==> config.mk <==
export PLATFORM = asap7
export DESIGN_NAME = ttt_pos_encoder_flat
export DESIGN_NICKNAME = d
export VERILOG_FILES = /design/src/rtl/ttt_pkg.sv /design/src/rtl/ttt_pos_encoder_if.sv /design/src/rtl/ttt_edge_det.sv /design/src/rtl/ttt_pos_encoder.sv /design/src/flat_wrapper.sv
export SDC_FILE = /design/constraint.sdc
export NUM_CORES = 1
export LEC_CHECK = 0
export ABC_AREA = 1
export BUFFER_PORTS_ARGS = -buffer_cell BUFx2_ASAP7_75t_R
export CAP_MARGIN = 20
export CORE_UTILIZATION = 57
export CORNER = BC
export DETAILED_ROUTE_END_ITERATION = 8
export PLACE_DENSITY = 0.8
export SYNTH_ARGS = -nofsm -noshare
export SYNTH_HDL_FRONTEND = slang
export SYNTH_SLANG_ARGS = --single-unit
==> constraint.sdc <==
# times in ps, capacitances in fF
create_clock -name clk -period 274 [get_ports clk]
set_input_delay 27.4 -clock clk [delete_from_list [all_inputs] [get_ports clk]]
set_output_delay 27.4 -clock clk [all_outputs]
set_load 1 [all_outputs]
==> src/rtl/ttt_pkg.sv <==
`default_nettype none
// ============================================================================
//  Module   : ttt_pkg
//  Purpose  : Shared constants, FSM state encoding and cursor helpers for the
//             tic-tac-toe position encoder.
//  Revision : 1.0 - initial release
// ============================================================================
package ttt_pkg;

  localparam int         NUM_CELLS  = 9;
  localparam logic [3:0] POS_NONE   = 4'd0;
  localparam logic [3:0] POS_MIN    = 4'd1;
  localparam logic [3:0] POS_MAX    = 4'd9;
  // Nine steps is one full revolution of the board.
  localparam logic [3:0] STEP_LIMIT = 4'd9;

  typedef enum logic [2:0] {
    ST_IDLE     = 3'd0,
    ST_SRCH_FWD = 3'd1,
    ST_SRCH_BWD = 3'd2,
    ST_COMMIT   = 3'd3,
    ST_FULL     = 3'd4
  } ttt_state_e;

  // Next cell going forward, wrapping 9 -> 1.
  function automatic logic [3:0] pos_fwd(input logic [3:0] p);
    return (p >= POS_MAX) ? POS_MIN : p + 4'd1;
  endfunction

  // Next cell going backward, wrapping 1 -> 9.
  function automatic logic [3:0] pos_bwd(input logic [3:0] p);
    return (p <= POS_MIN) ? POS_MAX : p - 4'd1;
  endfunction

  // One-hot cell mask for a cursor code; code 0 yields an all-zero mask.
  function automatic logic [NUM_CELLS-1:0] pos_onehot(input logic [3:0] p);
    logic [NUM_CELLS-1:0] oh;
    for (int i = 0; i < NUM_CELLS; i++) begin
      oh[i] = (p == 4'(i + 1));
    end
    return oh;
  endfunction

endpackage : ttt_pkg
`default_nettype wire

==> src/rtl/ttt_pos_encoder_if.sv <==
`default_nettype none
// ============================================================================
//  Module   : ttt_pos_encoder_if
//  Purpose  : Button / board-state inputs and cursor / commit outputs of the
//             position encoder. The master side drives buttons and board
//             occupancy; the slave side (the encoder) drives the cursor.
//  Revision : 1.0 - initial release
// ============================================================================
interface ttt_pos_encoder_if;
  import ttt_pkg::*;

  logic                 btn_next;
  logic                 btn_prev;
  logic                 btn_sel;
  logic                 enable;
  logic [NUM_CELLS-1:0] occupied;
  logic [3:0]           pos_sw;
  logic [NUM_CELLS-1:0] cursor;
  logic                 pos_valid;
  logic                 full;

  modport master (
    output btn_next, btn_prev, btn_sel, enable, occupied,
    input  pos_sw, cursor, pos_valid, full
  );

  modport slave (
    input  btn_next, btn_prev, btn_sel, enable, occupied,
    output pos_sw, cursor, pos_valid, full
  );

endinterface : ttt_pos_encoder_if
`default_nettype wire

==> src/rtl/ttt_edge_det.sv <==
`default_nettype none
// ============================================================================
//  Module   : ttt_edge_det
//  Purpose  : Rising-edge detector for a debounced level. The pulse is high
//             for the single cycle in which the level is high and the
//             registered previous level is low.
//  Revision : 1.0 - initial release
// ============================================================================
module ttt_edge_det (
  input  wire logic clk,
  input  wire logic rst,
  input  wire logic i_level,
  output logic      o_rise
);

  logic r_prev;

  // Remember last cycle's level so a held input produces a single edge.
  always_ff @(posedge clk) begin
    if (rst) begin
      r_prev <= 1'b0;
    end else begin
      r_prev <= i_level;
    end
  end

  assign o_rise = i_level & ~r_prev;

endmodule : ttt_edge_det
`default_nettype wire

==> src/rtl/ttt_pos_encoder.sv <==
`default_nettype none
// ============================================================================
//  Module   : ttt_pos_encoder
//  Purpose  : Button-driven cursor over a 3x3 board. NEXT/PREV walk to the
//             next free cell, SEL commits the cursor cell with a one-cycle
//             strobe, and an occupied cursor cell triggers an automatic
//             forward search. A board with no free cell parks in FULL.
//  Revision : 1.0 - initial release
// ============================================================================
module ttt_pos_encoder
  import ttt_pkg::*;
(
  input  wire logic          clk,
  input  wire logic          rst,
  ttt_pos_encoder_if.slave   bus
);

  logic w_rise_sel;
  logic w_rise_next;
  logic w_rise_prev;

  ttt_edge_det u_edge_sel (
    .clk     (clk),
    .rst     (rst),
    .i_level (bus.btn_sel),
    .o_rise  (w_rise_sel)
  );

  ttt_edge_det u_edge_next (
    .clk     (clk),
    .rst     (rst),
    .i_level (bus.btn_next),
    .o_rise  (w_rise_next)
  );

  ttt_edge_det u_edge_prev (
    .clk     (clk),
    .rst     (rst),
    .i_level (bus.btn_prev),
    .o_rise  (w_rise_prev)
  );

  ttt_state_e           r_state;
  ttt_state_e           w_state_nxt;
  logic [3:0]           r_pos;
  logic [3:0]           w_pos_nxt;
  logic [3:0]           r_steps;
  logic [3:0]           w_steps_nxt;
  logic [NUM_CELLS-1:0] r_cursor;
  logic                 r_pos_valid;
  logic                 r_full;

  // Buttons only count while enabled; a disabled press is simply not an edge.
  logic w_sel;
  logic w_next;
  logic w_prev;
  assign w_sel  = bus.enable & w_rise_sel;
  assign w_next = bus.enable & w_rise_next;
  assign w_prev = bus.enable & w_rise_prev;

  // Occupancy of the current cell and of the cell one search step away.
  logic [3:0] w_step_pos;
  logic       w_cur_occ;
  logic       w_step_occ;
  assign w_step_pos = (r_state == ST_SRCH_BWD) ? pos_bwd(r_pos) : pos_fwd(r_pos);
  assign w_cur_occ  = |(pos_onehot(r_pos) & bus.occupied);
  assign w_step_occ = |(pos_onehot(w_step_pos) & bus.occupied);

  // State, cursor and step counter registers.
  always_ff @(posedge clk) begin
    if (rst) begin
      r_state <= ST_IDLE;
      r_pos   <= POS_MIN;
      r_steps <= 4'd0;
    end else begin
      r_state <= w_state_nxt;
      r_pos   <= w_pos_nxt;
      r_steps <= w_steps_nxt;
    end
  end

  // Next-state logic: SEL beats NEXT beats PREV, then the auto-search.
  always_comb begin
    w_state_nxt = r_state;
    w_pos_nxt   = r_pos;
    w_steps_nxt = r_steps;
    unique case (r_state)
      ST_IDLE: begin
        if (w_sel) begin
          // A press on an occupied cell is swallowed; auto-search follows.
          if (!w_cur_occ) begin
            w_state_nxt = ST_COMMIT;
          end
        end else if (w_next) begin
          w_state_nxt = ST_SRCH_FWD;
          w_steps_nxt = 4'd0;
        end else if (w_prev) begin
          w_state_nxt = ST_SRCH_BWD;
          w_steps_nxt = 4'd0;
        end else if (w_cur_occ) begin
          w_state_nxt = ST_SRCH_FWD;
          w_steps_nxt = 4'd0;
        end
      end
      ST_SRCH_FWD, ST_SRCH_BWD: begin
        w_pos_nxt   = w_step_pos;
        w_steps_nxt = r_steps + 4'd1;
        // The ninth step returns to the origin, so the revolution is over
        // before that cell is reconsidered.
        if (r_steps + 4'd1 == STEP_LIMIT) begin
          w_state_nxt = ST_FULL;
          w_pos_nxt   = POS_NONE;
        end else if (!w_step_occ) begin
          w_state_nxt = ST_IDLE;
        end
      end
      ST_COMMIT: begin
        w_state_nxt = ST_IDLE;
      end
      ST_FULL: begin
        if (bus.occupied != '1) begin
          w_state_nxt = ST_IDLE;
          w_pos_nxt   = POS_MIN;
        end
      end
      default: begin
        w_state_nxt = ST_IDLE;
        w_pos_nxt   = POS_MIN;
      end
    endcase
  end

  // Registered outputs; the one-hot cursor is derived from the same next
  // position as POS_SW so the two never disagree.
  always_ff @(posedge clk) begin
    if (rst) begin
      r_cursor    <= pos_onehot(POS_MIN);
      r_full      <= 1'b0;
      r_pos_valid <= 1'b0;
    end else begin
      r_cursor    <= pos_onehot(w_pos_nxt);
      r_full      <= (w_state_nxt == ST_FULL);
      r_pos_valid <= (r_state == ST_COMMIT) & bus.enable;
    end
  end

  assign bus.pos_sw    = r_pos;
  assign bus.cursor    = r_cursor;
  assign bus.pos_valid = r_pos_valid;
  assign bus.full      = r_full;

endmodule : ttt_pos_encoder
`default_nettype wire

==> src/flat_wrapper.sv <==
// flat-port wrapper written by rule: the top's interface ports become plain ports
module ttt_pos_encoder_flat import ttt_pkg::*;
  (clk, rst, bus_btn_next, bus_btn_prev, bus_btn_sel, bus_enable, bus_occupied, bus_pos_sw, bus_cursor, bus_pos_valid, bus_full);
  ttt_pos_encoder_if bus_i ();
  input  wire logic clk;
  input  wire logic rst;
  input wire logic [$bits(bus_i.btn_next)-1:0] bus_btn_next;
  input wire logic [$bits(bus_i.btn_prev)-1:0] bus_btn_prev;
  input wire logic [$bits(bus_i.btn_sel)-1:0] bus_btn_sel;
  input wire logic [$bits(bus_i.enable)-1:0] bus_enable;
  input wire logic [$bits(bus_i.occupied)-1:0] bus_occupied;
  output wire logic [$bits(bus_i.pos_sw)-1:0] bus_pos_sw;
  output wire logic [$bits(bus_i.cursor)-1:0] bus_cursor;
  output wire logic [$bits(bus_i.pos_valid)-1:0] bus_pos_valid;
  output wire logic [$bits(bus_i.full)-1:0] bus_full;
  assign bus_i.btn_next = bus_btn_next;
  assign bus_i.btn_prev = bus_btn_prev;
  assign bus_i.btn_sel = bus_btn_sel;
  assign bus_i.enable = bus_enable;
  assign bus_i.occupied = bus_occupied;
  assign bus_pos_sw = bus_i.pos_sw;
  assign bus_cursor = bus_i.cursor;
  assign bus_pos_valid = bus_i.pos_valid;
  assign bus_full = bus_i.full;
  ttt_pos_encoder u_core (.clk(clk), .rst(rst), .bus(bus_i));
endmodule
==> flow_metrics.tcl, run 1 <==
set metrics [dict create \
    p_switching_mw 0.441 \
    synth_fa_ha_area_frac 0 \
    max-clock-path-buffers 2 \
    period_needed_ps 242 \
    skew_ps 3.83 \
    finalHoldViolCount 0 \
    synth_comb_area_leader "simple AND/OR/NAND/NOR gates" \
    clkTransAtPathRegs_ps 32 \
    core-area_um2 43.0 \
    drt_iter0_markers 35 \
    final_area_um2 29.1 \
    crit_required_ps 299 \
    grt_usage 0.0720 \
    path_class "reg -> reg" \
    slew_viol_final 0 \
    grt-ovfl-total 0 \
    syn_inst 214 \
    cts_root_buf "BUFx2" \
    viasPerCell 5.96 \
    cts_tree "done" \
    route.detailed.drc 0 \
    worst_slew_pin_slew_ps 82.6 \
    fmax_mhz 4130 \
    gp_congestion 0.581 \
    syn2layout_area_growth_pct 13.8 \
    reg2reg_slack_ps 32 \
    worstPathMaxFanout 7 \
    grt_pass1_vias 1660 \
    crit_path_end "u_core.r_state[0]$_SDFF_PP0_" \
    regArea_um2 7.00 \
    grt_pass1_wl_um 714 \
    power_frac_clock 0.071 \
    max_cap_violations 0 \
    synth.avg_cell_area_um2 0.120 \
    vias 1751 \
    synth_compound_area_frac 0.191 \
    yosysSeqAreaShare 0.273 \
    reg2reg_from "u_core.bus.pos_sw[1]$_SDFF_PP0_" \
    combinationalPowerShare 0.666 \
    p_leak_nw 18.1 \
    dieWidth_um 8.70 \
    die-area_um2 75.7 \
    die_y_um 8.70 \
    switching_share 0.524 \
    grt_max_degree 15 \
    yosys.area_share.simple 0.419 \
    ys_warn_count 1 \
    cp-end-kind "register" \
    crit_start "u_core.bus.pos_sw[1]$_SDFF_PP0_" \
    io_pins 30 \
    worstSetupStartpointType "register" \
    cts_resized 0 \
    multiInputGateArea_um2 16.1 \
    ys_types 32 \
    synth_seq_cells 24 \
    ir_worst_vdd_mv 5.78 \
    drt-total-wl_um 423 \
    grt_setup_unrepaired "no" \
    placementRows 24 \
    synth_nets 229 \
    route.antenna.remaining_nets 0 \
    placed_area_um2 28.7 \
    synth_area_um2 25.6 \
    nets 262 \
    status "finished, final reports clean" \
    cp.arrival_ps 268 \
    n_fill_cell 255 \
    powerDensity_nw_per_um2 28900 \
    dp_hpwl_um 360 \
    htree_levels 1 \
    worstSkewPairLatency_ps 37 \
    period_share 0.884 \
    timing.slew.headroom 0.742 \
    portBuffers 29 \
    internal_power_mw 0.400 \
    cts_inserted_buffers 3 \
    reg2reg_depth 11 \
    start_util 0.595 \
    cts_sinks 24 \
    drive_gt1_frac 0.333 \
    finalSetupViolCount 0 \
    hold_path.class "in -> reg" \
    wl_per_cell_um 1.44 \
    cts_setup_buffers 0 \
    synthXorXnorAreaFrac 0.0194 \
    antennaDiodeCount 0 \
    setup-tns-final_ps 0 \
    firstDrtPassIters 2 \
    seqPwrFrac 0.263 \
    r2r-end "u_core.r_state[0]$_SDFF_PP0_" \
]
## synthesized netlist by cell type
| library cell | instances | area share |
|---|---|---|
| AND2x2 | 9 | 0.031 |
| AND2x4 | 1 | 0.0057 |
| AND3x1 | 8 | 0.027 |
| AND3x4 | 1 | 0.0080 |
| AND4x1 | 1 | 0.0040 |
| AND5x1 | 1 | 0.0046 |
| AO21x1 | 2 | 0.0068 |
| AO21x2 | 1 | 0.0040 |
| AO32x1 | 1 | 0.0046 |
| AOI211x1 | 3 | 0.020 |
| AOI21x1 | 11 | 0.050 |
| AOI22x1 | 2 | 0.011 |
| BUFx2 | 1 | 0.0028 |
| BUFx6f | 3 | 0.017 |
| DFFHQNx1 | 24 | 0.27 |
| INVx1 | 27 | 0.046 |
| INVx2 | 6 | 0.014 |
| INVx3 | 5 | 0.014 |
| INVx4 | 1 | 0.0034 |
| NAND2x1 | 31 | 0.11 |
| NAND2x2 | 6 | 0.034 |
| NAND3x1 | 8 | 0.050 |
| NAND3x2 | 1 | 0.011 |
| NOR2x1 | 27 | 0.092 |
| NOR2x2 | 6 | 0.034 |
| OA21x2 | 5 | 0.020 |
| OAI21x1 | 15 | 0.068 |
| OAI22x1 | 1 | 0.0057 |
| OR2x2 | 2 | 0.0068 |
| OR4x1 | 1 | 0.0040 |
| XNOR2x1 | 1 | 0.0068 |
| XOR2x2 | 2 | 0.013 |
## metal layers
layer	routed length [um]	track usage	vias up	share of wire
M1	-	-	734	-
M2	170	0.164	918	0.40
M3	210	0.148	78	0.50
M4	27	0.0151	21	0.064
M5	15	0.0198	0	0.035
M6	0	0	0	0
M7	0	0	-	0
## cell usage in the layout (no fill, tap or decap), types with 3 or more instances in the layout
| cell type | n |
|---|---|
| INVx3 | 6 |
| NAND3x1 | 8 |
| DFFHQNx1 | 24 |
| AOI21x1 | 11 |
| INVx2 | 6 |
| INVx1 | 27 |
| OAI21x1 | 15 |
| BUFx2 | 34 |
| NAND2x2 | 6 |
| NOR2x2 | 6 |
| AND3x1 | 8 |
| AOI211x1 | 3 |
| OA21x2 | 5 |
| AND2x2 | 9 |
| NAND2x1 | 31 |
| NOR2x1 | 27 |
## kinds of logic (layout without fill, tap and decap cells)
group / Yosys count / count (layout)
AND/OR/NAND/NOR: 103 / 103
buffers and inverters: 43 / 75
AO/OA/AOI/OAI: 41 / 41
flip-flops: 24 / 24
XOR/XNOR: 3 / 3
## stage by stage
stage          setup slack (ps)  std cells  hold WS (ps)  total power [mW]  utilization
2_1_floorplan              59.7        214          29.6             0.732            -
3_3_place_gp               39.1        288          41.7             0.784        0.667
3_5_place_dp               37.7        288          42.6             0.787        0.667
4_1_cts                    33.4        292         0.533             0.844        0.674
5_1_grt                    23.6        294        0.0639             0.873        0.677
6_report                   31.7        294         0.808             0.842        0.677
## worst max-delay path: stages (launching register included)
cell and delay, ps:
DFFHQNx1 76, XNOR2x1 30, NOR2x1 16, NAND2x1 11
NAND2x1 19, NOR2x1 17, NAND2x1 9, NAND2x1 10
NOR2x1 9, NOR2x1 13, OAI21x1 9, AOI21x1 9
## registers in the layout, summed over array words and instances, names as in the netlist
register and cells:
u_core.bus.cursor 9, u_core.bus.pos_sw 4, u_core.bus.pos_valid 1, u_core.r_state 3, u_core.r_steps 4, u_core.u_edge_next.r_prev 1
u_core.u_edge_prev.r_prev 1, u_core.u_edge_sel.r_prev 1
## final cells by class
| class | instances | share of cell area |
|---|---|---|
| sequential | 24 | 0.240 |
| timing repair buffer | 32 | 0.0805 |
| inverter | 39 | 0.0680 |
| tap | 48 | 0.0480 |
| clock inverter | 1 | 0.00250 |
| multi-input combinational | 147 | 0.553 |
| clock buffer | 3 | 0.00750 |
## what timing repair did
action,4_1_cts,5_1_grt
setup endpoints to repair,0,0
hold buffers,0,2
endpoints found under the hold margin,0,2
## power by group through the flow
stage / Sequential [mW] / Combinational [mW] / Clock, mW
floorplan: 0.205 / 0.526 / 0
CTS: 0.221 / 0.562 / 0.0602
detailed placement: 0.227 / 0.560 / 0
finish: 0.221 / 0.560 / 0.0599
global route: 0.224 / 0.586 / 0.0632
global placement: 0.227 / 0.558 / 0
## how the worst min path moves through the flow
| stage | startpoint | end | slack, ps | depth (start not counted) |
|---|---|---|---|---|
| floorplan | bus_btn_next | u_core.u_edge_next.r_prev$_SDFF_PP0_ | 30 | 1 |
| global placement | u_core.r_steps[3]$_SDFFE_PP0P_ | u_core.r_steps[3]$_SDFFE_PP0P_ | 42 | 2 |
| detailed placement | bus_btn_sel | u_core.u_edge_sel.r_prev$_SDFF_PP0_ | 43 | 2 |
| CTS | bus_btn_sel | u_core.u_edge_sel.r_prev$_SDFF_PP0_ | 0.5 | 2 |
| global route | bus_btn_prev | u_core.u_edge_prev.r_prev$_SDFF_PP0_ | 0.06 | 2 |
| finish | bus_btn_prev | u_core.u_edge_prev.r_prev$_SDFF_PP0_ | 0.8 | 2 |
Note: power is estimated with default switching activity, not from simulation.
==> run 2, diff against run 1 <==
- CORE_ASPECT_RATIO: unset -> 1.75
==> run 2 against run 1 <==
Compared with the run above:
- clock skew up 0.46 ps
- worst hold slack better by 8.9 ps
- cell count up 5.8%
- register-to-register slack better by 3 ps
- sequential share of layout area down 0.44 points
- utilization up 0.70 points
- sequential cell count unchanged
- largest power group unchanged
- count of clock-buffer cells in the layout unchanged
- maximum frequency up 1.4%
- non-clock buffer count up 1
- design area up 1.9%
==> flow_metrics.tcl, run 2 (synthesis gave the netlist of run 1 again) <==
set metrics [dict create \
    n_fill_cell 276 \
    cpMaxStageDelayCell "DFFHQNx1" \
    grt_pass1_vias 1808 \
    max_cap_violations 0 \
    dp_hpwl_um 394 \
    largest_reg_flops 9 \
    p_total_mw 0.841 \
    path_depth 11 \
    slowest_delay_ps 75 \
    drt_iter0_markers 4 \
    grt_setup_unrepaired "no" \
    wl_per_cell_um 1.44 \
    period_needed_ps 239 \
    worst_slew_pin_slew_ps 81.7 \
    period_share 0.872 \
    final_area_um2 29.7 \
    final_common_cell "BUFx2" \
    grt_max_degree 15 \
    busiest_layer "M3" \
    grt-ovfl-total 0 \
    status "finished, final reports clean" \
    ir_worst_vdd_mv 9.37 \
    worst_path_dominant_cell_family "simple AND/OR/NAND/NOR gates" \
    hold-path-cell-count 2 \
    die-area_um2 76.8 \
    use_m2 0.139 \
    path_class "reg -> reg" \
    grt_use_m4 0.0158 \
    portBuffers 29 \
    cts_root_buf "BUFx2" \
    setup-tns-final_ps 0 \
    cp.arrival_ps 265 \
    p_leak_nw 18.2 \
    firstDrtPassIters 2 \
    max-clock-path-buffers 2 \
    gp_congestion 0.557 \
    vias 1716 \
    worstSetupStartpointType "register" \
    start_util 0.590 \
    dieWidth_um 7.07 \
    route.antenna.remaining_nets 0 \
    timing.slew.headroom 0.745 \
    layout_setup_ws_ps 35.0 \
    antennaDiodeCount 0 \
    drive_gt1_frac 0.336 \
    placed_area_um2 29.2 \
    route.detailed.drc 0 \
    cts_tree "done" \
    cts_sinks 24 \
    finalHoldViolCount 0 \
    powerDensity_nw_per_um2 28300 \
    placementRows 32 \
    hold_path.class "in -> reg" \
    worstSkewPairLatency_ps 38 \
    grt_pass1_wl_um 769 \
    crit_chain "XNOR2x1 -> NOR2x1 -> NAND2x1 -> NAND2x1 -> NOR2x1 -> NAND2x1 -> NAND2x1 -> NOR2x1 -> NOR2x1 -> OAI21x1 -> AOI21x1" \
    holdWs_ps 9.71 \
    htree_levels 1 \
    reg2reg_depth 11 \
    worstPathMaxFanout 7 \
    m3_usage 0.182 \
    fmax_mhz 4180 \
    io_pins 30 \
    die_y_um 10.9 \
    core-area_um2 43.4 \
    grt_usage 0.0769 \
    viasPerCell 5.52 \
    cp-end-kind "register" \
    final_cell_mix "35 x BUFx2, 31 x NAND2x1, 27 x INVx1, 27 x NOR2x1, 24 x DFFHQNx1" \
    crit_required_ps 300 \
    slew_viol_final 0 \
    place_ws_ps 35.5 \
    cts_inserted_buffers 3 \
    syn2layout_area_growth_pct 15.9 \
    path_buf_inv 0 \
    skew_ps 4.29 \
    clkTransAtPathRegs_ps 32 \
    drt-total-wl_um 449 \
    finalSetupViolCount 0 \
    nets 263 \
]
run 2: changes by cell type in the layout (fill, tap and decap cells not counted):
| cell | previous run | this run |
|---|---|---|
| BUFx2 | 34 | 35 |
run 2: timing repair:
| action | 4_1_cts | 5_1_grt |
|---|---|---|
| hold buffers | 1 | 2 |
| gates resized for setup | 0 | 0 |
| setup buffers | 0 | 0 |
| endpoints found under the hold margin | 1 | 2 |
run 2: per-layer routing:
metal | part of all wire | vias to the layer above | wire, um
M7 | 0 | - | 0
M6 | 0 | 0 | 0
M5 | 0.038 | 0 | 17
M4 | 0.045 | 19 | 20
M3 | 0.58 | 51 | 260
M2 | 0.34 | 910 | 151
M1 | - | 736 | -
run 2: area by class of cell:
type	count	area, um2	area share
Multi-Input combinational cell	147	16.1	0.543
Sequential cell	24	7.00	0.236
Timing Repair Buffer	33	2.42	0.0815
Inverter	39	1.98	0.0668
Tap cell	64	1.87	0.0629
Clock buffer	3	0.219	0.00737
Clock inverter	1	0.0729	0.00246
run 2: stage by stage:
step	utilization	instances
2_1_floorplan	-	214
3_3_place_gp	0.672	304
3_5_place_dp	0.672	304
4_1_cts	0.681	309
5_1_grt	0.684	311
6_report	0.684	311
run 2: worst register-to-register path, stage by stage, from the launching register on:
cell	delay [ps]
DFFHQNx1	75
XNOR2x1	30
NOR2x1	17
NAND2x1	11
NAND2x1	19
NOR2x1	18
NAND2x1	9
NAND2x1	10
NOR2x1	9
NOR2x1	13
OAI21x1	9
AOI21x1	9
run 2: power breakdown:
group          switching, mW  internal [mW]
Clock                 0.0426         0.0172
Combinational          0.355          0.205
Sequential            0.0427          0.179
run 2: worst paths after layout:
kind                                                 startpoint                               to  slack [ps]
worst max register to register  u_core.bus.pos_sw[1]$_SDFF_PP0_     u_core.r_state[1]$_SDFF_PP0_          35
worst min register to register   u_core.r_steps[2]$_SDFFE_PP0P_   u_core.r_steps[2]$_SDFFE_PP0P_          46
worst max-delay path            u_core.bus.pos_sw[1]$_SDFF_PP0_     u_core.r_state[1]$_SDFF_PP0_          35
worst min-delay path                                 bus_enable  u_core.bus.pos_valid$_SDFF_PP0_          10
==> run 3, diff against run 2 <==
- ABC_AREA: 1 -> unset
- SETUP_SLACK_MARGIN: unset -> 2.0
==> run 3 against run 2 <==
Compared with the run above:
- cell count is 5.1% lower
- largest cell class unchanged
- synthesized cell count fell by 5.6%
- sequential cell count unchanged
- wire length rose by 12%
- synthesized area fell by 3.3%
- clock skew down 0.38 ps
- combinational power shrank 17%
- sequential power is 6% lower
- global-route usage is 0.74 points higher
- critical path depth fell by 4
- critical endpoint is now u_core.r_steps[1]$_SDFFE_PP0P_
- highest routed layer unchanged
==> flow_metrics.tcl, run 3 <==
set metrics [dict create \
    vias 1958 \
    ctsHoldBuffers 0 \
    cts_resized 0 \
    route.antenna.remaining_nets 0 \
    grt_pass1_vias 1885 \
    final_cell_mix "32 x BUFx2, 24 x DFFHQNx1, 16 x INVx1, 16 x NOR2x1, 15 x AND2x2" \
    nets 247 \
    cts_root_buf "BUFx2" \
    slew_viol_final 0 \
    status "finished, final reports clean" \
    synth_seq_cells 24 \
    fmax_mhz 4300 \
    ir_worst_vdd_mv 10.9 \
    synth_top_area_share 0.283 \
    yosys-top-cells-area "DFFHQNx1 28%, NOR2x1 5.7%, AND2x2 5.3%" \
    core-area_um2 42.5 \
    hold_path.class "in -> reg" \
    ys.flop_type "DFFHQNx1" \
    setup-tns-final_ps 0 \
    layout_setup_ws_ps 41.5 \
    ys_warn_count 1 \
    yosysSeqAreaShare 0.283 \
    synth_nets 217 \
    antennaDiodeCount 0 \
    crit_chain "INVx2 -> AND2x2 -> AO221x1 -> AO32x1 -> OR3x1 -> AOI21x1 -> OA31x2" \
    io_pins 30 \
    worstSetupStartpointType "register" \
    cp-end-kind "register" \
    gp_congestion 0.559 \
    route.detailed.drc 0 \
    period_share 0.849 \
    firstDrtPassIters 4 \
    synth_area_um2 24.8 \
    dieWidth_um 6.98 \
    cts_sinks 24 \
    cp.arrival_ps 261 \
    ys_async_sr_fraction 0 \
    dp_hpwl_um 416 \
    period_needed_ps 233 \
    holdWs_ps 1.93 \
    synth.avg_cell_area_um2 0.123 \
    cts_inserted_buffers 3 \
    cts_setup_buffers 0 \
    yosysTopAreaCell "DFFHQNx1" \
    final_common_cell "BUFx2" \
    htree_levels 1 \
    crit_required_ps 303 \
    drt_iter0_markers 44 \
    cpMaxStageDelayCell "DFFHQNx1" \
    cts_tree "done" \
    hold-path-cell-count 2 \
    wl_per_cell_um 1.71 \
    grt_usage 0.0843 \
    drt-total-wl_um 503 \
    grt-ovfl-total 0 \
    largest_reg_flops 9 \
    finalHoldViolCount 0 \
    worstSkewPairLatency_ps 37 \
    fin_util 0.676 \
    clkTransAtPathRegs_ps 31 \
    max_cap_violations 0 \
    start_util 0.583 \
    grt_pass1_wl_um 831 \
    placementRows 32 \
    finalSetupViolCount 0 \
    syn_inst 202 \
    ys_types 38 \
    die-area_um2 74.9 \
    viasPerCell 6.64 \
    worstPathMaxFanout 8 \
    syn2layout_area_growth_pct 15.8 \
    reg2reg_depth 7 \
    slowest_delay_ps 60 \
    drive_gt1_frac 0.390 \
    timing.slew.headroom 0.763 \
    grt_setup_unrepaired "no" \
    powerDensity_nw_per_um2 25400 \
    p_leak_nw 18.0 \
    max-clock-path-buffers 2 \
    skew_ps 3.91 \
    die_y_um 10.7 \
    portBuffers 29 \
    place_ws_ps 42.8 \
    path_class "reg -> reg" \
    worst_slew_pin_slew_ps 75.9 \
    synthTopCellsByCount "24 x DFFHQNx1, 16 x INVx1, 16 x NOR2x1" \
    synth.most_common_cell "DFFHQNx1" \
    grt_max_degree 17 \
]
## run 3: changes by cell type after synthesis, sizes merged, moves of 8 or more
cell / before / now
OAI21: 15 / 5
NOR2: 33 / 16
INV: 39 / 20
AO221: 0 / 8
NAND2: 37 / 13
BUF: 4 / 12
## run 3: final timing paths
| check | start | end | slack [ps] |
|---|---|---|---|
| min reg2reg | u_core.r_steps[2]$_SDFFE_PP0P_ | u_core.r_steps[2]$_SDFFE_PP0P_ | 51 |
| max | u_core.bus.pos_sw[1]$_SDFF_PP0_ | u_core.r_steps[1]$_SDFFE_PP0P_ | 41 |
| min | bus_btn_next | u_core.u_edge_next.r_prev$_SDFF_PP0_ | 2 |
| max reg2reg | u_core.bus.pos_sw[1]$_SDFF_PP0_ | u_core.r_steps[1]$_SDFFE_PP0P_ | 41 |
## run 3: kinds of logic (layout without fill, tap and decap cells)
kind of cell,Yosys count,after routing,share of synthesized area
flip-flops,24,24,0.283
AND/OR/NAND/NOR,90,90,0.350
AO/OA/AOI/OAI,53,53,0.268
buffers and inverters,32,61,0.0800
XOR/XNOR,3,3,0.0200
## run 3: critical path: cells and delay by family (launching register included)
family | cells | cell delay (ps)
DFF | 1 | 60
buffers and inverters | 1 | 20
and+or+nand+nor | 2 | 52
AOI/OAI and AO/OA | 4 | 90
## run 3: metal layers
metal | vias up | global-route usage | wire length [um]
M7 | - | 0 | 0
M6 | 0 | 0 | 0
M5 | 0 | 0.0305 | 23
M4 | 30 | 0.0149 | 35
M3 | 128 | 0.198 | 280
M2 | 1019 | 0.159 | 163
M1 | 781 | - | -
## run 3: per-stage QoR
step	instance area, um2	std cells	power, mW
final	28.7	295	0.729
after CTS	28.7	295	0.729
after floorplan	24.8	202	0.612
after global placement	28.4	291	0.671
after detailed placement	28.4	291	0.673
after global routing	28.7	295	0.753
## run 3: where the power goes
| part | switching (mW) | leakage, nW | internal [mW] |
|---|---|---|---|
| clock | 0.0407 | 0.179 | 0.0172 |
| sequential | 0.0333 | 3.87 | 0.173 |
| combinational | 0.250 | 13.9 | 0.214 |
| total | 0.324 | 18.0 | 0.405 |
## run 3: layout make-up
class / count / area (um2)
clock buffer: 3 / 0.219
inverter: 20 / 0.933
multi-input combinational: 146 / 15.8
sequential: 24 / 7.00
tap: 64 / 1.87
clock inverter: 1 / 0.0729
timing repair buffer: 37 / 2.81
fill: 254 / 13.8
